Note: the PDK is modified. The flow below ran on ASAP7 with modified .lib files, in which the cells' delays, pin capacitances and power were randomly rescaled. The results are therefore not those of the original ASAP7. The other PDK files (.lef, .gds, wire RC) are unchanged.

<file path="src/rtl/dsm2_stereo_if.sv">
// PCM sample bus feeding the stereo modulator: one 32-bit MSB-aligned word
// per channel, each with its own one-cycle valid strobe.
interface dsm2_stereo_if;
    logic [31:0] data_l_i;
    logic        data_l_stb_i;
    logic [31:0] data_r_i;
    logic        data_r_stb_i;

    modport master (output data_l_i, data_l_stb_i, data_r_i, data_r_stb_i);
    modport slave  (input  data_l_i, data_l_stb_i, data_r_i, data_r_stb_i);
endinterface

</file>
<file path="src/rtl/dsm2_stereo.sv">
// Stereo second-order 1-bit delta-sigma modulator with saturating integrators,
// coherent L/R sample hand-over and an IDLE/WAIT/RUN control FSM.
module dsm2_stereo #(
    parameter int IN_W  = 24,
    parameter int ACC_W = 28
) (
    input  logic          clk_i,
    input  logic          rst_n_i,
    input  logic          en_i,
    input  logic          mod_stb_i,
    dsm2_stereo_if.slave  pcm_if,
    output logic [1:0]    dsm_o,
    output logic          dsm_stb_o,
    output logic [1:0]    ovf_o,
    output logic          run_o
);

    localparam logic signed [ACC_W+1:0] FB_POS  = {{(ACC_W+2-IN_W){1'b0}}, 1'b1, {(IN_W-1){1'b0}}};
    localparam logic signed [ACC_W+1:0] FB_NEG  = -FB_POS;
    localparam logic signed [ACC_W+1:0] SAT_MAX = {3'b000, {(ACC_W-1){1'b1}}};
    localparam logic signed [ACC_W+1:0] SAT_MIN = {3'b111, {(ACC_W-1){1'b0}}};

    typedef enum logic [1:0] {ST_IDLE, ST_WAIT, ST_RUN} state_t;

    function automatic logic signed [ACC_W-1:0] sat_f(input logic signed [ACC_W+1:0] v);
        logic signed [ACC_W+1:0] r;
        r = v;
        if (v > SAT_MAX) r = SAT_MAX;
        else if (v < SAT_MIN) r = SAT_MIN;
        return r[ACC_W-1:0];
    endfunction

    function automatic logic clip_f(input logic signed [ACC_W+1:0] v);
        return (v > SAT_MAX) || (v < SAT_MIN);
    endfunction

    // Assertion passes straight through; release is retimed by two flops.
    logic [1:0] rst_sync_q;
    logic       rst_int_n;

    always_ff @(posedge clk_i or negedge rst_n_i) begin
        if (!rst_n_i) rst_sync_q <= 2'b00;
        else          rst_sync_q <= {rst_sync_q[0], 1'b1};
    end
    assign rst_int_n = rst_sync_q[1];

    state_t state_q;
    logic   pair_rdy_q;
    logic   run_q;
    logic   dsm_stb_q;
    logic   copy_w;
    logic   upd_w;
    logic   toggle_w;

    assign copy_w   = en_i && mod_stb_i && pair_rdy_q && (state_q != ST_IDLE);
    assign upd_w    = en_i && mod_stb_i && (state_q == ST_RUN);
    assign toggle_w = mod_stb_i && !(en_i && (state_q == ST_RUN));

    always_ff @(posedge clk_i or negedge rst_int_n) begin
        if (!rst_int_n) begin
            state_q    <= ST_IDLE;
            pair_rdy_q <= 1'b0;
            run_q      <= 1'b0;
            dsm_stb_q  <= 1'b0;
        end else begin
            dsm_stb_q <= mod_stb_i;
            if (!en_i) begin
                state_q    <= ST_IDLE;
                run_q      <= 1'b0;
                pair_rdy_q <= 1'b0;
            end else begin
                case (state_q)
                    ST_IDLE: begin
                        state_q <= ST_WAIT;
                        run_q   <= 1'b0;
                    end
                    ST_WAIT: begin
                        if (copy_w) begin
                            state_q <= ST_RUN;
                            run_q   <= 1'b1;
                        end
                    end
                    ST_RUN:  run_q <= 1'b1;
                    default: begin
                        state_q <= ST_IDLE;
                        run_q   <= 1'b0;
                    end
                endcase
                // A right sample landing on the copy strobe stays pending for the next one.
                if (pcm_if.data_r_stb_i) pair_rdy_q <= 1'b1;
                else if (copy_w)         pair_rdy_q <= 1'b0;
            end
        end
    end

    assign run_o     = run_q;
    assign dsm_stb_o = dsm_stb_q;

    genvar gi;
    generate
        for (gi = 0; gi < 2; gi++) begin : g_ch
            logic [IN_W-1:0]         din_w;
            logic                    din_stb_w;
            logic signed [IN_W-1:0]  pend_q;
            logic signed [IN_W-1:0]  x_q;
            logic signed [IN_W-1:0]  x_use_w;
            logic signed [ACC_W-1:0] i1_q;
            logic signed [ACC_W-1:0] i2_q;
            logic signed [ACC_W-1:0] i1_d;
            logic signed [ACC_W-1:0] i2_d;
            logic signed [ACC_W+1:0] fb_w;
            logic signed [ACC_W+1:0] sum1_w;
            logic signed [ACC_W+1:0] sum2_w;
            logic                    clip_w;
            logic                    ovf_q;
            logic                    dsm_q;

            if (gi == 0) begin : g_left
                assign din_w     = pcm_if.data_l_i[31:32-IN_W];
                assign din_stb_w = pcm_if.data_l_stb_i;
            end else begin : g_right
                assign din_w     = pcm_if.data_r_i[31:32-IN_W];
                assign din_stb_w = pcm_if.data_r_stb_i;
            end

            // The copy strobe already integrates the freshly handed-over sample.
            assign x_use_w = copy_w ? pend_q : x_q;
            assign fb_w    = dsm_q ? FB_POS : FB_NEG;
            assign sum1_w  = $signed({{2{i1_q[ACC_W-1]}}, i1_q})
                           + $signed({{(ACC_W+2-IN_W){x_use_w[IN_W-1]}}, x_use_w})
                           - fb_w;
            assign sum2_w  = $signed({{2{i2_q[ACC_W-1]}}, i2_q})
                           + $signed({{2{i1_q[ACC_W-1]}}, i1_q})
                           - fb_w;
            assign i1_d    = sat_f(sum1_w);
            assign i2_d    = sat_f(sum2_w);
            assign clip_w  = clip_f(sum1_w) | clip_f(sum2_w);

            always_ff @(posedge clk_i or negedge rst_int_n) begin
                if (!rst_int_n) begin
                    pend_q <= '0;
                    x_q    <= '0;
                    i1_q   <= '0;
                    i2_q   <= '0;
                    ovf_q  <= 1'b0;
                    dsm_q  <= 1'b0;
                end else begin
                    if (din_stb_w) pend_q <= din_w;
                    if (!en_i) begin
                        x_q   <= '0;
                        i1_q  <= '0;
                        i2_q  <= '0;
                        ovf_q <= 1'b0;
                    end else begin
                        if (copy_w) x_q <= pend_q;
                        if (upd_w) begin
                            i1_q  <= i1_d;
                            i2_q  <= i2_d;
                            ovf_q <= ovf_q | clip_w;
                        end
                    end
                    if (toggle_w)   dsm_q <= ~dsm_q;
                    else if (upd_w) dsm_q <= ~i2_d[ACC_W-1];
                end
            end

            assign dsm_o[gi] = dsm_q;
            assign ovf_o[gi] = ovf_q;
        end
    endgenerate

endmodule

</file>
<file path="src/flat_wrapper.sv">
// flat-port wrapper written by rule: the top's interface ports become plain ports
module dsm2_stereo_flat 
#(
    parameter int IN_W  = 24,
    parameter int ACC_W = 28
)
  (clk_i, rst_n_i, en_i, mod_stb_i, dsm_o, dsm_stb_o, ovf_o, run_o, pcm_if_data_l_i, pcm_if_data_l_stb_i, pcm_if_data_r_i, pcm_if_data_r_stb_i);
  dsm2_stereo_if pcm_if_i ();
  input  logic clk_i;
  input  logic rst_n_i;
  input  logic en_i;
  input  logic mod_stb_i;
  output logic [1:0] dsm_o;
  output logic dsm_stb_o;
  output logic [1:0] ovf_o;
  output logic run_o;
  input wire logic [$bits(pcm_if_i.data_l_i)-1:0] pcm_if_data_l_i;
  input wire logic [$bits(pcm_if_i.data_l_stb_i)-1:0] pcm_if_data_l_stb_i;
  input wire logic [$bits(pcm_if_i.data_r_i)-1:0] pcm_if_data_r_i;
  input wire logic [$bits(pcm_if_i.data_r_stb_i)-1:0] pcm_if_data_r_stb_i;
  assign pcm_if_i.data_l_i = pcm_if_data_l_i;
  assign pcm_if_i.data_l_stb_i = pcm_if_data_l_stb_i;
  assign pcm_if_i.data_r_i = pcm_if_data_r_i;
  assign pcm_if_i.data_r_stb_i = pcm_if_data_r_stb_i;
  dsm2_stereo #(.IN_W(IN_W), .ACC_W(ACC_W)) u_core (.clk_i(clk_i), .rst_n_i(rst_n_i), .en_i(en_i), .mod_stb_i(mod_stb_i), .pcm_if(pcm_if_i), .dsm_o(dsm_o), .dsm_stb_o(dsm_stb_o), .ovf_o(ovf_o), .run_o(run_o));
endmodule
</file>
<file path="config.mk">
export PLATFORM = asap7
export DESIGN_NAME = dsm2_stereo_flat
export DESIGN_NICKNAME = d
export VERILOG_FILES = /design/src/rtl/dsm2_stereo_if.sv /design/src/rtl/dsm2_stereo.sv /design/src/flat_wrapper.sv
export SDC_FILE = /design/constraint.sdc
export NUM_CORES = 1
export LEC_CHECK = 0
export BC_NLDM_LIB_FILES = /design/modified/asap7sc7p5t_AO_RVT_FF_nldm_211120.lib /design/modified/asap7sc7p5t_INVBUF_RVT_FF_nldm_220122.lib /design/modified/asap7sc7p5t_OA_RVT_FF_nldm_211120.lib /design/modified/asap7sc7p5t_SIMPLE_RVT_FF_nldm_211120.lib /design/modified/asap7sc7p5t_SEQ_RVT_FF_nldm_220123.lib
export BUFFER_PORTS_ARGS = -buffer_cell BUFx2_ASAP7_75t_R
export CORE_ASPECT_RATIO = 1.1
export CORE_MARGIN = 1
export CORE_UTILIZATION = 50
export CORNER = BC
export CTS_CLUSTER_SIZE = 28
export DETAILED_ROUTE_END_ITERATION = 16
export GPL_ROUTABILITY_DRIVEN = 0
export GPL_TIMING_DRIVEN = 0
export HOLD_SLACK_MARGIN = 5.0
export PLACE_DENSITY = 0.73
export RECOVER_POWER = 50
export REMOVE_ABC_BUFFERS = 1
export SYNTH_ARGS = -nofsm -noshare
export SYNTH_HDL_FRONTEND = slang
export SYNTH_SLANG_ARGS = --single-unit
</file>
<file path="constraint.sdc">
# times in ps, capacitances in fF
create_clock -name clk_i -period 1040 [get_ports clk_i]
set_clock_uncertainty 15 [all_clocks]
set_input_delay 104 -clock clk_i [delete_from_list [all_inputs] [get_ports clk_i]]
set_output_delay 104 -clock clk_i [all_outputs]
set_load 5 [all_outputs]
</file>
<file path="asap7_excerpts/config.mk">
# Excerpt of asap7/config.mk
# The design's config.mk overrides what is set with ?=.
export DONT_USE_CELLS          = *x1p*_ASAP7* *xp*_ASAP7*
export DONT_USE_CELLS          += SDF* ICG*
export IO_PLACER_H             ?= M4
export IO_PLACER_V             ?= M5
export MIN_ROUTING_LAYER       ?= M2
export MIN_CLK_ROUTING_LAYER   ?= M4
export MAX_ROUTING_LAYER       ?= M7
</file>
<file path="asap7_excerpts/tech.lef">
# Excerpt of asap7/lef/asap7_tech_1x_201209.lef
LAYER M2
  TYPE ROUTING ;
  DIRECTION HORIZONTAL ;
  WIDTH 0.018 ;
  PITCH 0.045 0.036 ;
END M2
LAYER M3
  TYPE ROUTING ;
  DIRECTION VERTICAL ;
  PITCH 0.036 ;
  WIDTH 0.018 ;
END M3
LAYER M4
  TYPE ROUTING ;
  DIRECTION HORIZONTAL ;
  PITCH 0.048 ;
  WIDTH 0.024 ;
END M4
LAYER M5
  TYPE ROUTING ;
  DIRECTION VERTICAL ;
  PITCH 0.048 ;
  WIDTH 0.024 ;
END M5
LAYER M6
  TYPE ROUTING ;
  DIRECTION HORIZONTAL ;
  PITCH 0.064 ;
  WIDTH 0.032 ;
END M6
LAYER M7
  TYPE ROUTING ;
  DIRECTION VERTICAL ;
  PITCH 0.064 ;
  WIDTH 0.032 ;
  TYPE ROUTING ;
  DIRECTION VERTICAL ;
END M7
# Excerpt of asap7/lef/asap7sc7p5t_28_R_1x_220121a.lef
SITE asap7sc7p5t
  CLASS CORE ;
  SIZE 0.054 BY 0.270 ;
END asap7sc7p5t
</file>
<file path="asap7_excerpts/setRC.tcl">
# Excerpt of asap7/setRC.tcl
# Resistance in kohm and capacitance in fF, per um of wire. Final timing uses extracted values instead.
set_layer_rc -layer M2 -resistance 4.62311E-02 -capacitance 1.84542E-01
set_layer_rc -layer M3 -resistance 3.63251E-02 -capacitance 1.53955E-01
set_layer_rc -layer M4 -resistance 2.03083E-02 -capacitance 1.89434E-01
set_layer_rc -layer M5 -resistance 1.93005E-02 -capacitance 1.71593E-01
set_layer_rc -layer M6 -resistance 1.18619E-02 -capacitance 1.76146E-01
set_layer_rc -layer M7 -resistance 1.25311E-02 -capacitance 1.47030E-01
set_wire_rc -signal -resistance 3.23151E-02 -capacitance 1.73323E-01
set_wire_rc -clock -resistance 5.13971E-02 -capacitance 1.44549E-01
</file>
<file path="asap7_excerpts/modified/cells.lib">
/* modified .lib: these are not the original PDK's values */
/* Excerpt of the modified library that the flow read. It holds, for a selection of cell families,
   the type with the most instances after synthesis (run 1). Some cells of the worst setup path
   after layout (run 1) are included. Some of that path's arcs have their delay table, with only the
   index points near the path's slews and loads. Of an arc's conditions, only those that set its
   delay on the path are kept. The other tables are samples, cut to their first index points. All
   files have the units and conditions of the first. Everything else is left out. */
/* /design/modified/asap7sc7p5t_AO_RVT_FF_nldm_211120.lib (modified) */
library (asap7sc7p5t_AO_RVT_FF_nldm_211120) {
  delay_model : table_lookup;
  capacitive_load_unit (1,ff);
  leakage_power_unit : "1pW";
  time_unit : "1ps";
  voltage_unit : "1V";
  input_threshold_pct_fall : 50;
  input_threshold_pct_rise : 50;
  nom_voltage : 0.77;
  output_threshold_pct_fall : 50;
  output_threshold_pct_rise : 50;
  slew_lower_threshold_pct_fall : 10;
  slew_lower_threshold_pct_rise : 10;
  slew_upper_threshold_pct_fall : 90;
  slew_upper_threshold_pct_rise : 90;
  lu_table_template (delay_template_7x7_x1) {
    variable_1 : input_net_transition;
    variable_2 : total_output_net_capacitance;
  }
  power_lut_template (power_template_7x7_x1) {
    variable_1 : input_transition_time;
    variable_2 : total_output_net_capacitance;
  }
  cell (AO211x2_ASAP7_75t_R) {
    area : 0.23328;
    pin (Y) {
      direction : output;
      function : "(A1 * A2) + (B) + (C)";
      timing () {
        related_pin : "C";
        timing_sense : positive_unate;
        timing_type : combinational;
        when : "(A1 * !A2 * !B)";
        cell_rise (delay_template_7x7_x1) {
          index_1 ("10, 20, 40");
          index_2 ("1.44, 2.88");
          values ( \
            "25.8381, 29.6032", \
            "30.2573, 34.0093", \
            "36.9475, 40.8551" \
          );
        }
      }
    }
    pin (A1) {
      direction : input;
      capacitance : 1.42863;
    }
    pin (A2) {
      direction : input;
      capacitance : 1.35376;
    }
    pin (B) {
      direction : input;
      capacitance : 1.29241;
    }
    pin (C) {
      direction : input;
      capacitance : 1.35001;
    }
  }
  cell (AO21x1_ASAP7_75t_R) {
    area : 0.08748;
    leakage_power () {
      value : 34.4463;
    }
    pin (Y) {
      direction : output;
      function : "(A1 * A2) + (B)";
      internal_power () {
        related_pin : "B";
        when : "(!A1 * !A2)";
        rise_power (power_template_7x7_x1) {
          index_1 ("5, 10, 20");
          index_2 ("0.72, 1.44, 2.88");
          values ( \
            "0.112107, 0.117381, 0.121954", \
            "0.106724, 0.111064, 0.115798", \
            "0.103572, 0.107506, 0.112505" \
          );
        }
      }
    }
    pin (A1) {
      direction : input;
      capacitance : 0.886611;
    }
    pin (A2) {
      direction : input;
      capacitance : 0.906867;
    }
    pin (B) {
      direction : input;
      capacitance : 0.907282;
    }
  }
}
/* /design/modified/asap7sc7p5t_INVBUF_RVT_FF_nldm_220122.lib (modified) */
library (asap7sc7p5t_INVBUF_RVT_FF_nldm_211120) {
  lu_table_template (delay_template_7x7_x1) {
    variable_1 : input_net_transition;
    variable_2 : total_output_net_capacitance;
  }
  cell (BUFx16f_ASAP7_75t_R) {
    area : 0.32076;
    pin (Y) {
      direction : output;
      function : "A";
      timing () {
        related_pin : "A";
        timing_sense : positive_unate;
        timing_type : combinational;
        cell_fall (delay_template_7x7_x1) {
          index_1 ("40, 80, 160");
          index_2 ("23.04, 46.08, 92.16");
          values ( \
            "38.5815, 44.8112, 56.1234", \
            "48.682, 55.1147, 66.6045", \
            "62.7156, 69.5344, 81.2709" \
          );
        }
      }
    }
    pin (A) {
      direction : input;
      capacitance : 3.06505;
    }
  }
  cell (BUFx2_ASAP7_75t_R) {
    area : 0.0729;
    leakage_power () {
      value : 33.9217;
    }
    pin (Y) {
      direction : output;
      function : "A";
    }
    pin (A) {
      direction : input;
      capacitance : 0.68091;
    }
  }
  cell (INVx1_ASAP7_75t_R) {
    area : 0.04374;
    leakage_power () {
      value : 14.3511;
    }
    pin (Y) {
      direction : output;
      function : "!A";
    }
    pin (A) {
      direction : input;
      capacitance : 0.731576;
    }
  }
  cell (INVx2_ASAP7_75t_R) {
    area : 0.05832;
    pin (Y) {
      direction : output;
      function : "!A";
      timing () {
        related_pin : "A";
        timing_sense : negative_unate;
        timing_type : combinational;
        cell_fall (delay_template_7x7_x1) {
          index_1 ("80, 160, 320");
          index_2 ("11.52, 23.04, 46.08");
          values ( \
            "35.0025, 52.3058, 79.4424", \
            "45.0693, 68.3506, 103.439", \
            "57.8303, 89.1859, 135.474" \
          );
        }
      }
    }
    pin (A) {
      direction : input;
      capacitance : 1.41288;
    }
  }
}
/* /design/modified/asap7sc7p5t_OA_RVT_FF_nldm_211120.lib (modified) */
library (asap7sc7p5t_OA_RVT_FF_nldm_211120) {
  lu_table_template (delay_template_7x7_x1) {
    variable_1 : input_net_transition;
    variable_2 : total_output_net_capacitance;
  }
  cell (OA21x2_ASAP7_75t_R) {
    area : 0.10206;
    leakage_power () {
      value : 47.3572;
    }
    pin (Y) {
      direction : output;
      function : "(A1 * B) + (A2 * B)";
    }
    pin (A1) {
      direction : input;
      capacitance : 0.797681;
    }
    pin (A2) {
      direction : input;
      capacitance : 0.836552;
    }
    pin (B) {
      direction : input;
      capacitance : 0.820854;
    }
  }
  cell (OAI21x1_ASAP7_75t_R) {
    area : 0.11664;
    pin (Y) {
      direction : output;
      function : "(!A1 * !A2) + (!B)";
      timing () {
        related_pin : "A1";
        timing_sense : negative_unate;
        timing_type : combinational;
        cell_rise (delay_template_7x7_x1) {
          index_1 ("20, 40");
          index_2 ("0.72, 1.44, 2.88");
          values ( \
            "15.1345, 18.1669, 23.3448", \
            "19.5757, 23.52, 30.1657" \
          );
        }
      }
    }
    pin (A1) {
      direction : input;
      capacitance : 1.59858;
    }
    pin (A2) {
      direction : input;
      capacitance : 1.39181;
    }
    pin (B) {
      direction : input;
      capacitance : 1.77877;
    }
  }
}
/* /design/modified/asap7sc7p5t_SIMPLE_RVT_FF_nldm_211120.lib (modified) */
library (asap7sc7p5t_SIMPLE_RVT_FF_nldm_250407) {
  lu_table_template (delay_template_7x7) {
    variable_1 : input_net_transition;
    variable_2 : total_output_net_capacitance;
  }
  power_lut_template (power_template_7x7) {
    variable_1 : input_transition_time;
    variable_2 : total_output_net_capacitance;
  }
  cell (AND2x2_ASAP7_75t_R) {
    area : 0.08748;
    cell_leakage_power : 51.1781;
    leakage_power () {
      value : 51.1781;
    }
    pin (Y) {
      direction : output;
      function : "(A * B)";
      timing () {
        related_pin : "A";
        timing_sense : positive_unate;
        timing_type : combinational;
        cell_rise (delay_template_7x7) {
          index_1 ("5, 10, 20");
          index_2 ("1.44, 2.88");
          values ( \
            "20.0839, 23.5229", \
            "21.4245, 24.8602", \
            "23.8169, 27.2708" \
          );
        }
      }
    }
    pin (A) {
      direction : input;
      capacitance : 0.644701;
    }
    pin (B) {
      direction : input;
      capacitance : 0.657793;
    }
  }
  cell (MAJx2_ASAP7_75t_R) {
    area : 0.13122;
    cell_leakage_power : 63.5438;
    leakage_power () {
      value : 63.5438;
    }
    pin (Y) {
      direction : output;
      function : "(A * B) + (A * C) + (B * C)";
      timing () {
        related_pin : "A";
        timing_sense : positive_unate;
        timing_type : combinational;
        cell_rise (delay_template_7x7) {
          index_1 ("5, 10, 20");
          index_2 ("1.44, 2.88, 5.76");
          values ( \
            "21.6021, 24.9442, 30.6616", \
            "23.4795, 26.8165, 32.52", \
            "27.1935, 30.5205, 36.2107" \
          );
        }
      }
    }
    pin (A) {
      direction : input;
      capacitance : 0.759102;
    }
    pin (B) {
      direction : input;
      capacitance : 1.4383;
    }
    pin (C) {
      direction : input;
      capacitance : 1.23862;
    }
  }
  cell (NAND2x1_ASAP7_75t_R) {
    area : 0.08748;
    cell_leakage_power : 40.8928;
    leakage_power () {
      value : 40.8928;
    }
    pin (Y) {
      direction : output;
      function : "(!A) + (!B)";
    }
    pin (A) {
      direction : input;
      capacitance : 1.38109;
    }
    pin (B) {
      direction : input;
      capacitance : 1.3831;
    }
  }
  cell (NAND3x1_ASAP7_75t_R) {
    area : 0.16038;
    pin (Y) {
      direction : output;
      function : "(!A) + (!B) + (!C)";
      timing () {
        related_pin : "B";
        timing_sense : negative_unate;
        timing_type : combinational;
        cell_fall (delay_template_7x7) {
          index_1 ("5, 10, 20, 40");
          index_2 ("2.88, 5.76");
          values ( \
            "10.571, 16.1327", \
            "11.6687, 17.2516", \
            "13.5117, 19.3409", \
            "16.1288, 22.8552" \
          );
        }
      }
    }
    pin (A) {
      direction : input;
      capacitance : 1.81847;
    }
    pin (B) {
      direction : input;
      capacitance : 1.76891;
    }
    pin (C) {
      direction : input;
      capacitance : 1.70676;
    }
  }
  cell (NOR2x1_ASAP7_75t_R) {
    area : 0.08748;
    cell_leakage_power : 37.6158;
    leakage_power () {
      value : 37.6158;
    }
    pin (Y) {
      direction : output;
      function : "(!A * !B)";
    }
    pin (A) {
      direction : input;
      capacitance : 1.29643;
    }
    pin (B) {
      direction : input;
      capacitance : 1.31399;
    }
  }
  cell (NOR2x2_ASAP7_75t_R) {
    area : 0.1458;
    pin (Y) {
      direction : output;
      function : "(!A * !B)";
      timing () {
        related_pin : "B";
        timing_sense : negative_unate;
        timing_type : combinational;
        cell_rise (delay_template_7x7) {
          index_1 ("40, 80, 160");
          index_2 ("11.52, 23.04");
          values ( \
            "35.7689, 53.617", \
            "46.3662, 68.2385", \
            "60.2217, 89.0513" \
          );
        }
      }
    }
    pin (A) {
      direction : input;
      capacitance : 2.50889;
    }
    pin (B) {
      direction : input;
      capacitance : 2.64963;
    }
  }
  cell (OR2x2_ASAP7_75t_R) {
    area : 0.08748;
    cell_leakage_power : 49.1275;
    leakage_power () {
      value : 49.1275;
    }
    pin (Y) {
      direction : output;
      function : "(A) + (B)";
    }
    pin (A) {
      direction : input;
      capacitance : 0.700425;
    }
    pin (B) {
      direction : input;
      capacitance : 0.697891;
    }
  }
  cell (OR4x2_ASAP7_75t_R) {
    area : 0.11664;
    pin (Y) {
      direction : output;
      function : "(A) + (B) + (C) + (D)";
      timing () {
        related_pin : "B";
        timing_sense : positive_unate;
        timing_type : combinational;
        cell_fall (delay_template_7x7) {
          index_1 ("40, 80, 160");
          index_2 ("23.04, 46.08, 92.16");
          values ( \
            "104.024, 145.259, 225.747", \
            "115.647, 157.042, 237.525", \
            "134.322, 175.975, 256.779" \
          );
        }
      }
    }
    pin (A) {
      direction : input;
      capacitance : 0.801483;
    }
    pin (B) {
      direction : input;
      capacitance : 0.749043;
    }
    pin (C) {
      direction : input;
      capacitance : 0.746253;
    }
    pin (D) {
      direction : input;
      capacitance : 0.768252;
    }
  }
  cell (TIEHIx1_ASAP7_75t_R) {
    area : 0.04374;
    cell_leakage_power : 0.467017;
    leakage_power () {
      value : 0.467017;
    }
    pin (H) {
      direction : output;
      function : "1";
    }
  }
  cell (XNOR2x2_ASAP7_75t_R) {
    area : 0.16038;
    cell_leakage_power : 75.6389;
    leakage_power () {
      value : 75.6389;
    }
    pin (Y) {
      direction : output;
      function : "(A * B) + (!A * !B)";
      timing () {
        related_pin : "B";
        timing_sense : positive_unate;
        timing_type : combinational;
        when : "A";
        cell_fall (delay_template_7x7) {
          index_1 ("80, 160, 320");
          index_2 ("2.88, 5.76");
          values ( \
            "50.4521, 57.2462", \
            "62.7378, 69.89", \
            "80.9768, 88.7191" \
          );
        }
      }
      internal_power () {
        related_pin : "B";
        rise_power (power_template_7x7) {
          index_1 ("5, 10, 20");
          index_2 ("1.44, 2.88");
          values ( \
            "1.19157, 1.21038", \
            "1.18019, 1.19787", \
            "1.17329, 1.19132" \
          );
        }
      }
    }
    pin (A) {
      direction : input;
      capacitance : 1.3528;
    }
    pin (B) {
      direction : input;
      capacitance : 1.26792;
    }
  }
}
/* /design/modified/asap7sc7p5t_SEQ_RVT_FF_nldm_220123.lib (modified) */
library (asap7sc7p5t_SEQ_RVT_FF_nldm_220123) {
  lu_table_template (delay_template_7x7) {
    variable_1 : input_net_transition;
    variable_2 : total_output_net_capacitance;
  }
  power_lut_template (passive_power_template_7x1) {
    variable_1 : input_transition_time;
  }
  cell (DFFASRHQNx1_ASAP7_75t_R) {
    area : 0.37908;
    leakage_power () {
      value : 135.376;
    }
    pin (QN) {
      direction : output;
      function : "IQN";
      timing () {
        related_pin : "CLK";
        timing_sense : non_unate;
        timing_type : rising_edge;
        cell_rise (delay_template_7x7) {
          index_1 ("5, 10, 20");
          index_2 ("0.72, 1.44");
          values ( \
            "46.1799, 50.5947", \
            "48.0738, 52.5012", \
            "51.4585, 55.8865" \
          );
        }
      }
    }
    pin (CLK) {
      direction : input;
      capacitance : 0.62894;
      internal_power () {
        when : "(!D * !RESETN * !SETN * !QN)";
        rise_power (passive_power_template_7x1) {
          index_1 ("5, 10");
          values ( \
            "0.391365, 0.385702" \
          );
        }
      }
    }
    pin (D) {
      direction : input;
      capacitance : 0.779286;
    }
    pin (RESETN) {
      direction : input;
      capacitance : 1.00364;
    }
    pin (SETN) {
      direction : input;
      capacitance : 1.45558;
    }
    ff (IQN,IQNN) {
      clear : "!SETN";
      clocked_on : "CLK";
      next_state : "!D";
      preset : "!RESETN";
    }
  }
}
</file>
The following results are with the modified .lib, not the original.
---- After elaboration in Yosys (flattened, before gate mapping) ----
Index checks and enable logic that the tools add are counted.
storage, ports and cells
  register bits ........................... 219
  bits in latches ......................... 0
  memory bits (writable) .................. 0
  memory bits (read-only) ................. 0
  word-level logic and storage cells ...... 101
  memories ................................ 0
cells by class
  $add $sub $neg .......................... 8
  $mul .................................... 0
  div/mod/pow operators ................... 0
  $lt $le $gt $ge ......................... 8
  equality and inequality tests ........... 6
  shift operators ......................... 0
  mux-type cells .......................... 39
  bitwise logic cells ..................... 8
  reduce and logical (&&, ||, !) cells .... 15
operator list
  operator                                                                count
  28-bit 2-to-1 mux                                                       16
  30-bit by 28-bit > comparator with 1-bit output, second input constant  4
  30-bit by 28-bit < comparator with 1-bit output, second input constant  4
  29-bit by 30-bit subtractor with 30-bit output                          4
  24-bit 2-to-1 mux                                                       4
  30-bit 2-to-1 mux                                                       2
  28-bit by 24-bit adder with 29-bit output                               2
  28-bit by 28-bit adder with 29-bit output                               2
  1-bit 2-to-1 mux                                                        13
  1-bit logical AND                                                       6
  2-bit case mux with 3 select lines                                      1
  1-bit logical OR                                                        4
  2-bit 2-to-1 mux                                                        2
  1-bit inverter                                                          4
  1-bit bitwise OR                                                        4
  2-bit nonzero test                                                      2
  3-bit by 1-bit != test with 1-bit output, second input constant         1
  3-bit by 2-bit != test with 1-bit output, second input constant         1
  2-bit by 1-bit equality test with 1-bit output, second input constant   1
  2-bit equality test, second input constant                              1
  2-bit zero test                                                         1
  2-bit by 1-bit != test with 1-bit output, second input constant         1
  2-bit != test, second input constant                                    1
  1-bit case mux with 2 select lines                                      1
  other kinds (2)                                                         2

---- Depth between registers and ports, before layout ----
Gate-level depths: netlist (run 1).
  depth in word-level cells ............... 12
  depth in mapped cells ................... 23

---- Worst setup path after synthesis (run 1) ----
No wires, ideal clock.
  path type ............................... input to register
  start point ............................. input en_i
  end point ............................... register u_core.g_ch[1].i1_q[25]
  arrival time ............................ 782.8 ps
  setup slack ............................. 222.9 ps
  stages .................................. 22
  path through ............................ INVx1 -> OR4x2 -> BUFx6f -> BUFx12f -> BUFx4f -> BUFx2 -> OR3x1 -> NAND2x1 -> FAx1 -> INVx1 -> MAJx2 -> OA211x2 -> MAJx2 -> OR3x1 -> AO31x2 -> AO21x2 -> AO21x1 -> XOR2x2 -> OA21x2 -> BUFx6f -> BUFx12f -> AO221x1
on the way
  cells in the longest elaborated chain, start to end .. 11
  elaborated cells on any way between the ends .. 14
ends and longest elaborated chain
  what                                             line                                  text
  from (decl)                                      flat_wrapper.sv:11                    input logic en_i;
  1-bit logical AND                                dsm2_stereo.sv:55, dsm2_stereo.sv:56
  1-bit logical AND (2 in series)                  dsm2_stereo.sv:55                     assign copy_w = en_i && mod_stb_i && pair_rdy_q && (state_q != ST_IDLE);
  24-bit 2-to-1 mux                                dsm2_stereo.sv:127                    assign x_use_w = copy_w ? pend_q : x_q;
  28-bit by 24-bit adder with 29-bit output        dsm2_stereo.sv:130                    + $signed({{(ACC_W+2-IN_W){x_use_w[IN_W-1]}}, x_use_w})
  29-bit by 30-bit subtractor with 30-bit output   dsm2_stereo.sv:131                    - fb_w;
  30-bit by 28-bit < comparator with 1-bit output  dsm2_stereo.sv:29                     else if (v < SAT_MIN) r = SAT_MIN;
  28-bit 2-to-1 mux                                dsm2_stereo.sv:29
  28-bit 2-to-1 mux                                dsm2_stereo.sv:28                     if (v > SAT_MAX) r = SAT_MAX;
  28-bit 2-to-1 mux                                dsm2_stereo.sv:156                    if (upd_w) begin
  28-bit 2-to-1 mux                                dsm2_stereo.sv:149                    if (!en_i) begin
  to (signal assigned)                             dsm2_stereo.sv:157                    i1_q <= i1_d;
  to (decl)                                        dsm2_stereo.sv:107                    logic signed [ACC_W-1:0] i1_q;
Several ways; a longest one is shown, not always the timed one. The select of a mux whose other input is x is not followed.
A chain may end at the register's enable or synchronous reset.

---- Final worst setup path (run 1) ----
  start point ............................. input en_i
  end point ............................... register u_core.g_ch[0].i1_q[21]
on the way
  cells in the longest elaborated chain, start to end .. 11
  elaborated cells on any way between the ends .. 14
ends and longest elaborated chain
  what                                             line
  1-bit logical AND                                dsm2_stereo.sv:55, dsm2_stereo.sv:56
  1-bit logical AND (2 in series)                  dsm2_stereo.sv:55
  24-bit 2-to-1 mux                                --
  28-bit by 24-bit adder with 29-bit output        dsm2_stereo.sv:130
  29-bit by 30-bit subtractor with 30-bit output   dsm2_stereo.sv:131
  30-bit by 28-bit < comparator with 1-bit output  dsm2_stereo.sv:29
  28-bit 2-to-1 mux                                dsm2_stereo.sv:29
  28-bit 2-to-1 mux                                dsm2_stereo.sv:28
  28-bit 2-to-1 mux                                dsm2_stereo.sv:156
  28-bit 2-to-1 mux                                dsm2_stereo.sv:149
  to (signal assigned)                             dsm2_stereo.sv:157
  to (decl)                                        dsm2_stereo.sv:107
Several ways; a longest one is shown, not always the timed one. The select of a mux whose other input is x is not followed.

---- Use of the excerpt's cells after synthesis (run 1) ----
cells by type
  library cell                   count  area (µm²)
  AO21x1                         226    19.770
  DFFASRHQNx1                    219    83.019
  XNOR2x2                        202    32.397
  OA21x2                         167    17.044
  AND2x2                         152    13.297
  INVx1                          151    6.605
  BUFx2                          142    10.352
  NAND2x1                        138    12.072
  NOR2x1                         120    10.498
  OR2x2                          63     5.511
  OAI21x1                        43     5.016
  MAJx2                          36     4.724
  AO211x2                        17     3.966
  NAND3x1                        5      0.802
  NOR2x2                         2      0.292
  OR4x2                          1      0.117
  INVx2                          1      0.058
  TIEHIx1                        1      0.044
  types not in the excerpt (36)  646    84.958
  all cells                      2332   310.539

---- Worst setup path after layout (run 1), arc by arc ----
Extracted parasitics: loads include the wires, and delays are computed at the effective capacitance, not at the whole load.
start of the path
  path type ............................... input to register
  arrival at the input port ............... 104.0 ps
arcs
  library cell  timing arc  edge in and out  input wire delay (ps)  input transition (ps)  fanout  load capacitance (fF)  arc delay (ps)
  BUFx3         A->Y        rise->rise       0.1                    0.2                    68      59.81                  69.2
  INVx2         A->Y        rise->fall       37.7                   216.2                  11      19.00                  64.3
  OR4x2         B->Y        fall->fall       3.5                    99.7                   15      23.82                  118.9
  BUFx16f       A->Y        fall->fall       6.3                    111.3                  20      27.21                  52.1
  BUFx12f       A->Y        fall->fall       11.0                   43.8                   19      24.81                  32.1
  AO21x1        A2->Y       fall->fall       13.4                   48.3                   9       13.10                  75.6
  XNOR2x2       B->Y        fall->fall       4.9                    109.0                  3       3.83                   57.1
  OAI21x1       A1->Y       fall->rise       0.4                    25.9                   2       2.43                   23.5
  AO21x1        A2->Y       rise->rise       0.2                    36.2                   2       3.03                   37.1
  AO211x2       C->Y        rise->rise       0.2                    32.6                   1       2.06                   36.0
  NAND3x1       B->Y        rise->fall       0.3                    17.6                   4       5.19                   17.2
  OA22x2        B1->Y       fall->fall       1.1                    30.4                   3       3.90                   36.7
  OR4x1         D->Y        fall->fall       0.7                    20.4                   1       1.49                   46.2
  AO32x2        B1->Y       fall->fall       0.3                    21.4                   5       5.91                   56.2
  OR2x2         A->Y        fall->fall       0.7                    34.4                   6       13.11                  53.5
  NOR2x2        B->Y        fall->rise       4.6                    62.7                   21      22.93                  56.8
  AO221x2       C->Y        rise->rise       10.3                   103.8                  1       1.38                   50.3
at the end point
  arrival time ............................ 1082.8 ps
  data required time ...................... 1098.6 ps
  setup slack ............................. 15.8 ps

The following results are with the modified .lib, not the original.
==> run summary, run 1 <==
Fin. Hold Viols -> 0
Routed wl M3 -> 3490 um
Startpoint Class -> primary input
Fmax -> 976 MHz
FF-to-FF Start -> u_core.pair_rdy_q
Hold_ws -> 11.2 ps
Ys flop type -> DFFASRHQNx1
CTS Buf Count -> 14
Slew HR -> 0.0199
WL/cell -> 2.32 um
PnR worst setup slack -> 15.8 ps
CTS root buf -> BUFx8
Crit path max fanout -> 68
Iter 0 DRT Violations -> 498
Fin crit share -> 0.985
Via count -> 21,800
Max clock buf depth -> 3
Clk sinks -> 219
CP Data Arrival Time -> 1083 ps
Final-layout fill cell count -> 3,063
Vias in the first global route -> 20,600
Clock slew at reported path FFs -> 22 ps
Row cnt -> 96
CTS H-tree depth -> 1
Mapped cell area -> 311 um2
Antenna-violating nets left -> 0
Worst min path class -> in2reg
Initial core utilization -> 0.505
Dpl ws -> -85.4 ps
I/O pin count -> 76
Ys async rst share -> 1.00
DRT Pass-1 Iters -> 4
Critical path class -> in2reg
Min Tclk post-route -> 1024 ps
Endpoints failing setup -> 0
Die area -> 725 um2
TritonCTS clock tree -> built
Number of synthesized register bits -> 219
Maxcap violations -> 0
Worst setup startpoint -> en_i
Fraction of layout cells with a size suffix above 1 -> 0.387
HPWL after detailed placement -> 4770 um
Commonest non-fill, non-tap cell in the layout -> AO21x1
Cells after synthesis -> 2,332
Core Area -> 614 um2
# diodes -> 0
Seq/Total Area, Yosys -> 0.267
RSZ-0062 raised after global routing -> no
Leakage -> 102 nW
Layout Nets -> 2,578
Worst Tran Pin Value -> 314 ps
Commonest non-fill, non-tap cells in the layout -> AO21x1, TIEHIx1, DFFASRHQNx1
Distinct cell type count after synthesis -> 54
Avg Cell Area, Syn -> 0.133 um2
Setup crit end kind -> flip-flop
Total track usage -> 0.102
Area grow syn2layout -> 6.18%
M2 wire length -> 2230 um
Hold Startpoint -> pcm_if_data_r_i[29]
Required @ worst endpoint -> 1099 ps
Fin util -> 0.537
P per Cell Area -> 3520 nW/um2
Fin. max-slew vios -> 0
Largest net degree at the start of global routing -> 69
Status -> finished clean
Routed vias/inst -> 8.10
PnR Total Power -> 1.16 mW
First-pass GRT wire length -> 10,000 um
YS warnings -> 1
Clock Latency Late Sink -> 96 ps
I/O Buffers -> 59
Detailed-route wire length -> 6260 um
DIE WIDTH -> 25.8 um
Die height -> 28.1 um
DR WL M4 -> 415 um
GR Overflow Total -> 0
Drt drc -> 0
Maximum ir drop on the vdd rail -> 0.00234 V
-- metal layers --
layer  global-route usage  part of all wire  vias up
M7              0.0000766                 0        -
M6                      0                 0        0
M5                 0.0148             0.019        0
M4                 0.0119             0.066       98
M3                  0.243              0.56      983
M2                  0.217              0.36    12400
M1                      -                 -     8339
-- repair_timing --
action / CTS / global route
gates resized for setup: 0 / 1
hold buffers: 2 / 0
setup buffers: 0 / 2
setup endpoints to repair: 0 / 53
hold endpoints to repair: 2 / 0
-- state kept, by name, indices dropped and copies added, names as in the netlist --
signal,count
u_core.dsm_stb_o,1
u_core.g_ch.dsm_q,2
u_core.g_ch.i1_q,56
u_core.g_ch.i2_q,56
u_core.g_ch.ovf_q,2
u_core.g_ch.pend_q,48
u_core.g_ch.x_q,48
u_core.pair_rdy_q,1
u_core.rst_sync_q,2
u_core.run_o,1
u_core.state_q,2
-- critical path, stage by stage --
cell	delay, ps
BUFx3	69
INVx2	64
OR4x2	119
BUFx16f	52
BUFx12f	32
AO21x1	76
XNOR2x2	57
OAI21x1	24
AO21x1	37
AO211x2	36
NAND3x1	17
OA22x2	37
OR4x1	46
AO32x2	56
OR2x2	54
NOR2x2	57
AO221x2	50
-- cell usage after synthesis, types with 3 or more instances --
master,number,share of area
AND2x2,152,0.043
AND2x4,3,0.0014
AND3x1,28,0.0079
AND4x1,26,0.0085
AND5x1,51,0.019
AO211x2,17,0.013
AO21x1,226,0.064
AO21x2,8,0.0026
AO221x1,37,0.017
AO221x2,16,0.0083
AO22x1,15,0.0063
AO22x2,3,0.0014
AO31x2,5,0.0038
AO32x1,44,0.017
AOI211x1,23,0.013
AOI21x1,40,0.015
AOI22x1,11,0.0052
BUFx12f,6,0.0051
BUFx2,142,0.033
BUFx3,9,0.0025
BUFx6f,8,0.0038
DFFASRHQNx1,219,0.27
FAx1,13,0.0085
INVx1,151,0.021
MAJx2,36,0.015
NAND2x1,138,0.039
NAND3x1,5,0.0026
NOR2x1,120,0.034
NOR3x1,3,0.0015
OA211x2,46,0.017
OA21x2,167,0.055
OA222x2,3,0.0017
OA22x2,20,0.0094
OA31x2,4,0.0028
OAI21x1,43,0.016
OAI22x1,32,0.015
OR2x2,63,0.018
OR3x1,54,0.015
OR4x1,21,0.0069
OR5x1,17,0.0064
XNOR2x2,202,0.10
XOR2x2,90,0.046
-- cell families after synthesis --
family          after synthesis  synth area share
compound gates              764             0.285
fa+ha+maj                    49            0.0238
flops                       219             0.267
simple gates                686             0.205
xor+xnor                    293             0.151
buf+inv                     320            0.0671
other cells                   1          0.000141
-- final timing paths --
kind,to,slack (ps),cells past startpoint
worst max-delay path,u_core.g_ch[0].i1_q[21],16,17
worst min-delay path,u_core.g_ch[1].pend_q[21],11,2
worst max register to register,u_core.g_ch[0].i1_q[21],71,15
worst min register to register,u_core.rst_sync_q[1],25,1
max in group asynchronous,u_core.g_ch[0].pend_q[22],567,4
min in group asynchronous,u_core.rst_sync_q[0],16,3
-- cell type report --
type,count,area [um2],area share
multi-input cells,1792,207,0.627
flip-flops and latches,219,83.0,0.252
repair buffers,95,12.0,0.0363
tie cells,220,9.62,0.0292
inverters,153,6.75,0.0205
clock buffers,22,5.66,0.0172
well taps,192,5.60,0.0170
clock inverters,2,0.408,0.00124
-- stage by stage --
step	cells	TNS, ps	cell area [um2]
floorplan	2384	-7373	306
global placement	2635	-42967	316
detailed placement	2663	-3929	324
CTS	2689	0	330
global route	2695	0	330
finish	2695	0	330
-- power by group --
group,leakage (nW),switching (mW),internal [mW]
Clock,2.25,0.142,0.162
Combinational,84.0,0.300,0.293
Sequential,16.2,0.0205,0.244
Total,102,0.463,0.699
Power figures use the tool's default switching activity.
==> run 2: changes to the inputs <==
--- a/config.mk
+++ b/config.mk
@@ -16,7 +16,7 @@
 export GPL_ROUTABILITY_DRIVEN = 0
 export GPL_TIMING_DRIVEN = 0
 export HOLD_SLACK_MARGIN = 5.0
-export PLACE_DENSITY = 0.73
+export PLACE_DENSITY_LB_ADDON = 0.3
 export RECOVER_POWER = 50
 export REMOVE_ABC_BUFFERS = 1
 export SYNTH_ARGS = -nofsm -noshare
The following results are with the modified .lib, not the original.
==> run 2 against run 1 <==
Sequential power is essentially flat. Flip-flop and latch count unchanged. Worst setup slack better by 5.4 ps. Hold slack worse by 0.98 ps. Clock power down 11%. Via count shrank 0.40%. First-iteration DRC count up 34%. Non-clock buffer count increased by 3. Largest cell class unchanged. Highest routed layer unchanged.
==> run summary, run 2 (same netlist as run 1, synthesis figures left out) <==
Antenna-violating nets left -> 0 (unchanged)
TritonCTS clock tree -> built
RSZ-0062 raised after global routing -> no
WL/cell -> 2.32 um (-0.25%)
Row cnt -> 96 (unchanged)
P per Cell Area -> 3430 nW/um2 (-2.6%)
Via count -> 21,800 (-0.40%)
Largest net degree at the start of global routing -> 69 (unchanged)
# diodes -> 0 (unchanged)
Min Tclk post-route -> 1019 ps (-5.41 ps)
CP Data Arrival Time -> 1077 ps (-6 ps)
First-pass GRT wire length -> 10,100 um (+0.67%)
Fraction of layout cells with a size suffix above 1 -> 0.388 (+0.000489)
Drt drc -> 0 (unchanged)
CTS Buf Count -> 14 (unchanged)
Area grow syn2layout -> 5.92%
Hold_ws -> 10.3 ps (-0.985 ps)
Startpoint Class -> primary input
Clock slew at reported path FFs -> 25 ps (+2 ps)
Vias in the first global route -> 20,600 (-0.097%)
Maximum ir drop on the vdd rail -> 0.00161 V (-31%)
Commonest non-fill, non-tap cell in the layout -> AO21x1
Crit path max fanout -> 68 (unchanged)
I/O pin count -> 76 (unchanged)
Worst Tran Pin Value -> 305 ps (-8.51 ps)
Required @ worst endpoint -> 1098 ps (about the same)
DRT Pass-1 Iters -> 4 (unchanged)
Setup crit end kind -> flip-flop
Clock Latency Late Sink -> 96 ps (about the same)
Status -> finished clean
Detailed-route wire length -> 6250 um (-0.18%)
HPWL after detailed placement -> 4770 um (about the same)
PnR worst setup slack -> 21.2 ps (+5.41 ps)
Layout Nets -> 2,581 (+0.12%)
Biggest regs -> u_core.g_ch.i1_q x56, u_core.g_ch.i2_q x56
Max clock buf depth -> 3 (unchanged)
Fin crit share -> 0.980 (-0.00520)
Fin. max-slew vios -> 0 (unchanged)
Final-layout fill cell count -> 3,107 (+1.4%)
Leakage -> 102 nW (-0.39%)
DIE WIDTH -> 25.8 um (unchanged)
Dpl ws -> -88.6 ps (-3.15 ps)
Maxcap violations -> 0 (unchanged)
Slew HR -> 0.0465 (+0.0266)
Initial core utilization -> 0.505 (unchanged)
CTS root buf -> BUFx8
Fin. Hold Viols -> 0 (unchanged)
I/O Buffers -> 59 (unchanged)
Fmax -> 982 MHz (+0.53%)
Worst min path class -> in2reg
GR Overflow Total -> 0 (unchanged)
Clk sinks -> 219 (unchanged)
Endpoints failing setup -> 0 (unchanged)
Iter 0 DRT Violations -> 667 (+34%)
Total track usage -> 0.102 (+0.000623)
Die area -> 725 um2 (unchanged)
Commonest non-fill, non-tap cells in the layout -> AO21x1, TIEHIx1, DFFASRHQNx1
Fin util -> 0.535 (-0.00135)
Routed vias/inst -> 8.06 (-0.48%)
Die height -> 28.1 um (unchanged)
CTS H-tree depth -> 1 (unchanged)
Core Area -> 614 um2 (unchanged)
Critical path class -> in2reg
==> run 2: cell count changes in the layout (fill, tap and decap cells not counted), sizes merged <==
cell     before  now
INV         154  159
CKINVDC       1    0
BUF         117  115
==> run 2: path summary, 6_finish.rpt <==
kind	start	endpoint	slack, ps	cells past startpoint
worst max-delay path	en_i	u_core.g_ch[0].i1_q[0]	21	19
worst min-delay path	pcm_if_data_l_i[22]	u_core.g_ch[0].pend_q[14]	10	2
worst max register to register	u_core.pair_rdy_q	u_core.g_ch[1].i1_q[23]	61	17
worst min register to register	u_core.rst_sync_q[0]	u_core.rst_sync_q[1]	24	1
max in group asynchronous	u_core.rst_sync_q[1]	u_core.dsm_stb_o	453	5
min in group asynchronous	rst_n_i	u_core.rst_sync_q[1]	14	3
==> run 2: cell type report <==
class,instances,area (um2),area share
multi-input combinational,1792,207,0.629
sequential,219,83.0,0.252
timing repair buffer,98,12.2,0.0371
tie,220,9.62,0.0293
inverter,153,6.75,0.0205
tap,192,5.60,0.0170
clock buffer,17,4.52,0.0137
clock inverter,6,0.481,0.00146
==> run 2: metal layers <==
metal | share of wire | vias to the layer above | global-route usage | wire (um)
M4 | 0.072 | 99 | 0.0124 | 452
M1 | - | 8344 | - | -
M6 | 0 | 0 | 0 | 0
M7 | 0 | - | 0 | 0
M2 | 0.35 | 12400 | 0.221 | 2200
M5 | 0.017 | 0 | 0.0146 | 107
M3 | 0.56 | 935 | 0.242 | 3490
==> run 2: report_power, final <==
group	switching, mW	internal, mW	total [mW]
Combinational	0.300	0.293	0.593
Sequential	0.0204	0.244	0.264
Clock	0.139	0.132	0.271
==> run 2: stage by stage <==
| step | std cells | setup TNS [ps] | cell area, um2 | power (mW) |
|---|---|---|---|---|
| final | 2697 | 0 | 329 | 1.13 |
| after global routing | 2697 | 0 | 329 | 1.16 |
| after CTS | 2689 | 0 | 329 | 1.13 |
| after detailed placement | 2664 | -4097 | 324 | 0.866 |
| after global placement | 2635 | -43499 | 316 | 0.855 |
| after floorplan | 2384 | -7373 | 306 | 0.796 |
==> run 2: worst max-delay path, cell delays in order <==
cell and delay, ps:
BUFx3 70, INVx2 64, OR4x2 116, BUFx16f 52
BUFx12f 34, AO21x1 73, XNOR2x2 57, OAI21x1 24
AO21x1 38, AO211x2 36, NAND3x1 17, OA22x2 37
OR4x1 47, AO32x2 57, AOI21x1 39, BUFx6f 37
BUFx6f 30, AO21x1 27, AO22x1 25
==> run 2: repair_timing <==
item,4_1_cts,5_1_grt
endpoints found under the hold margin,2,0
endpoints found under the setup margin,0,53
hold buffers,2,0
setup buffers,0,2
gates resized for setup,0,1
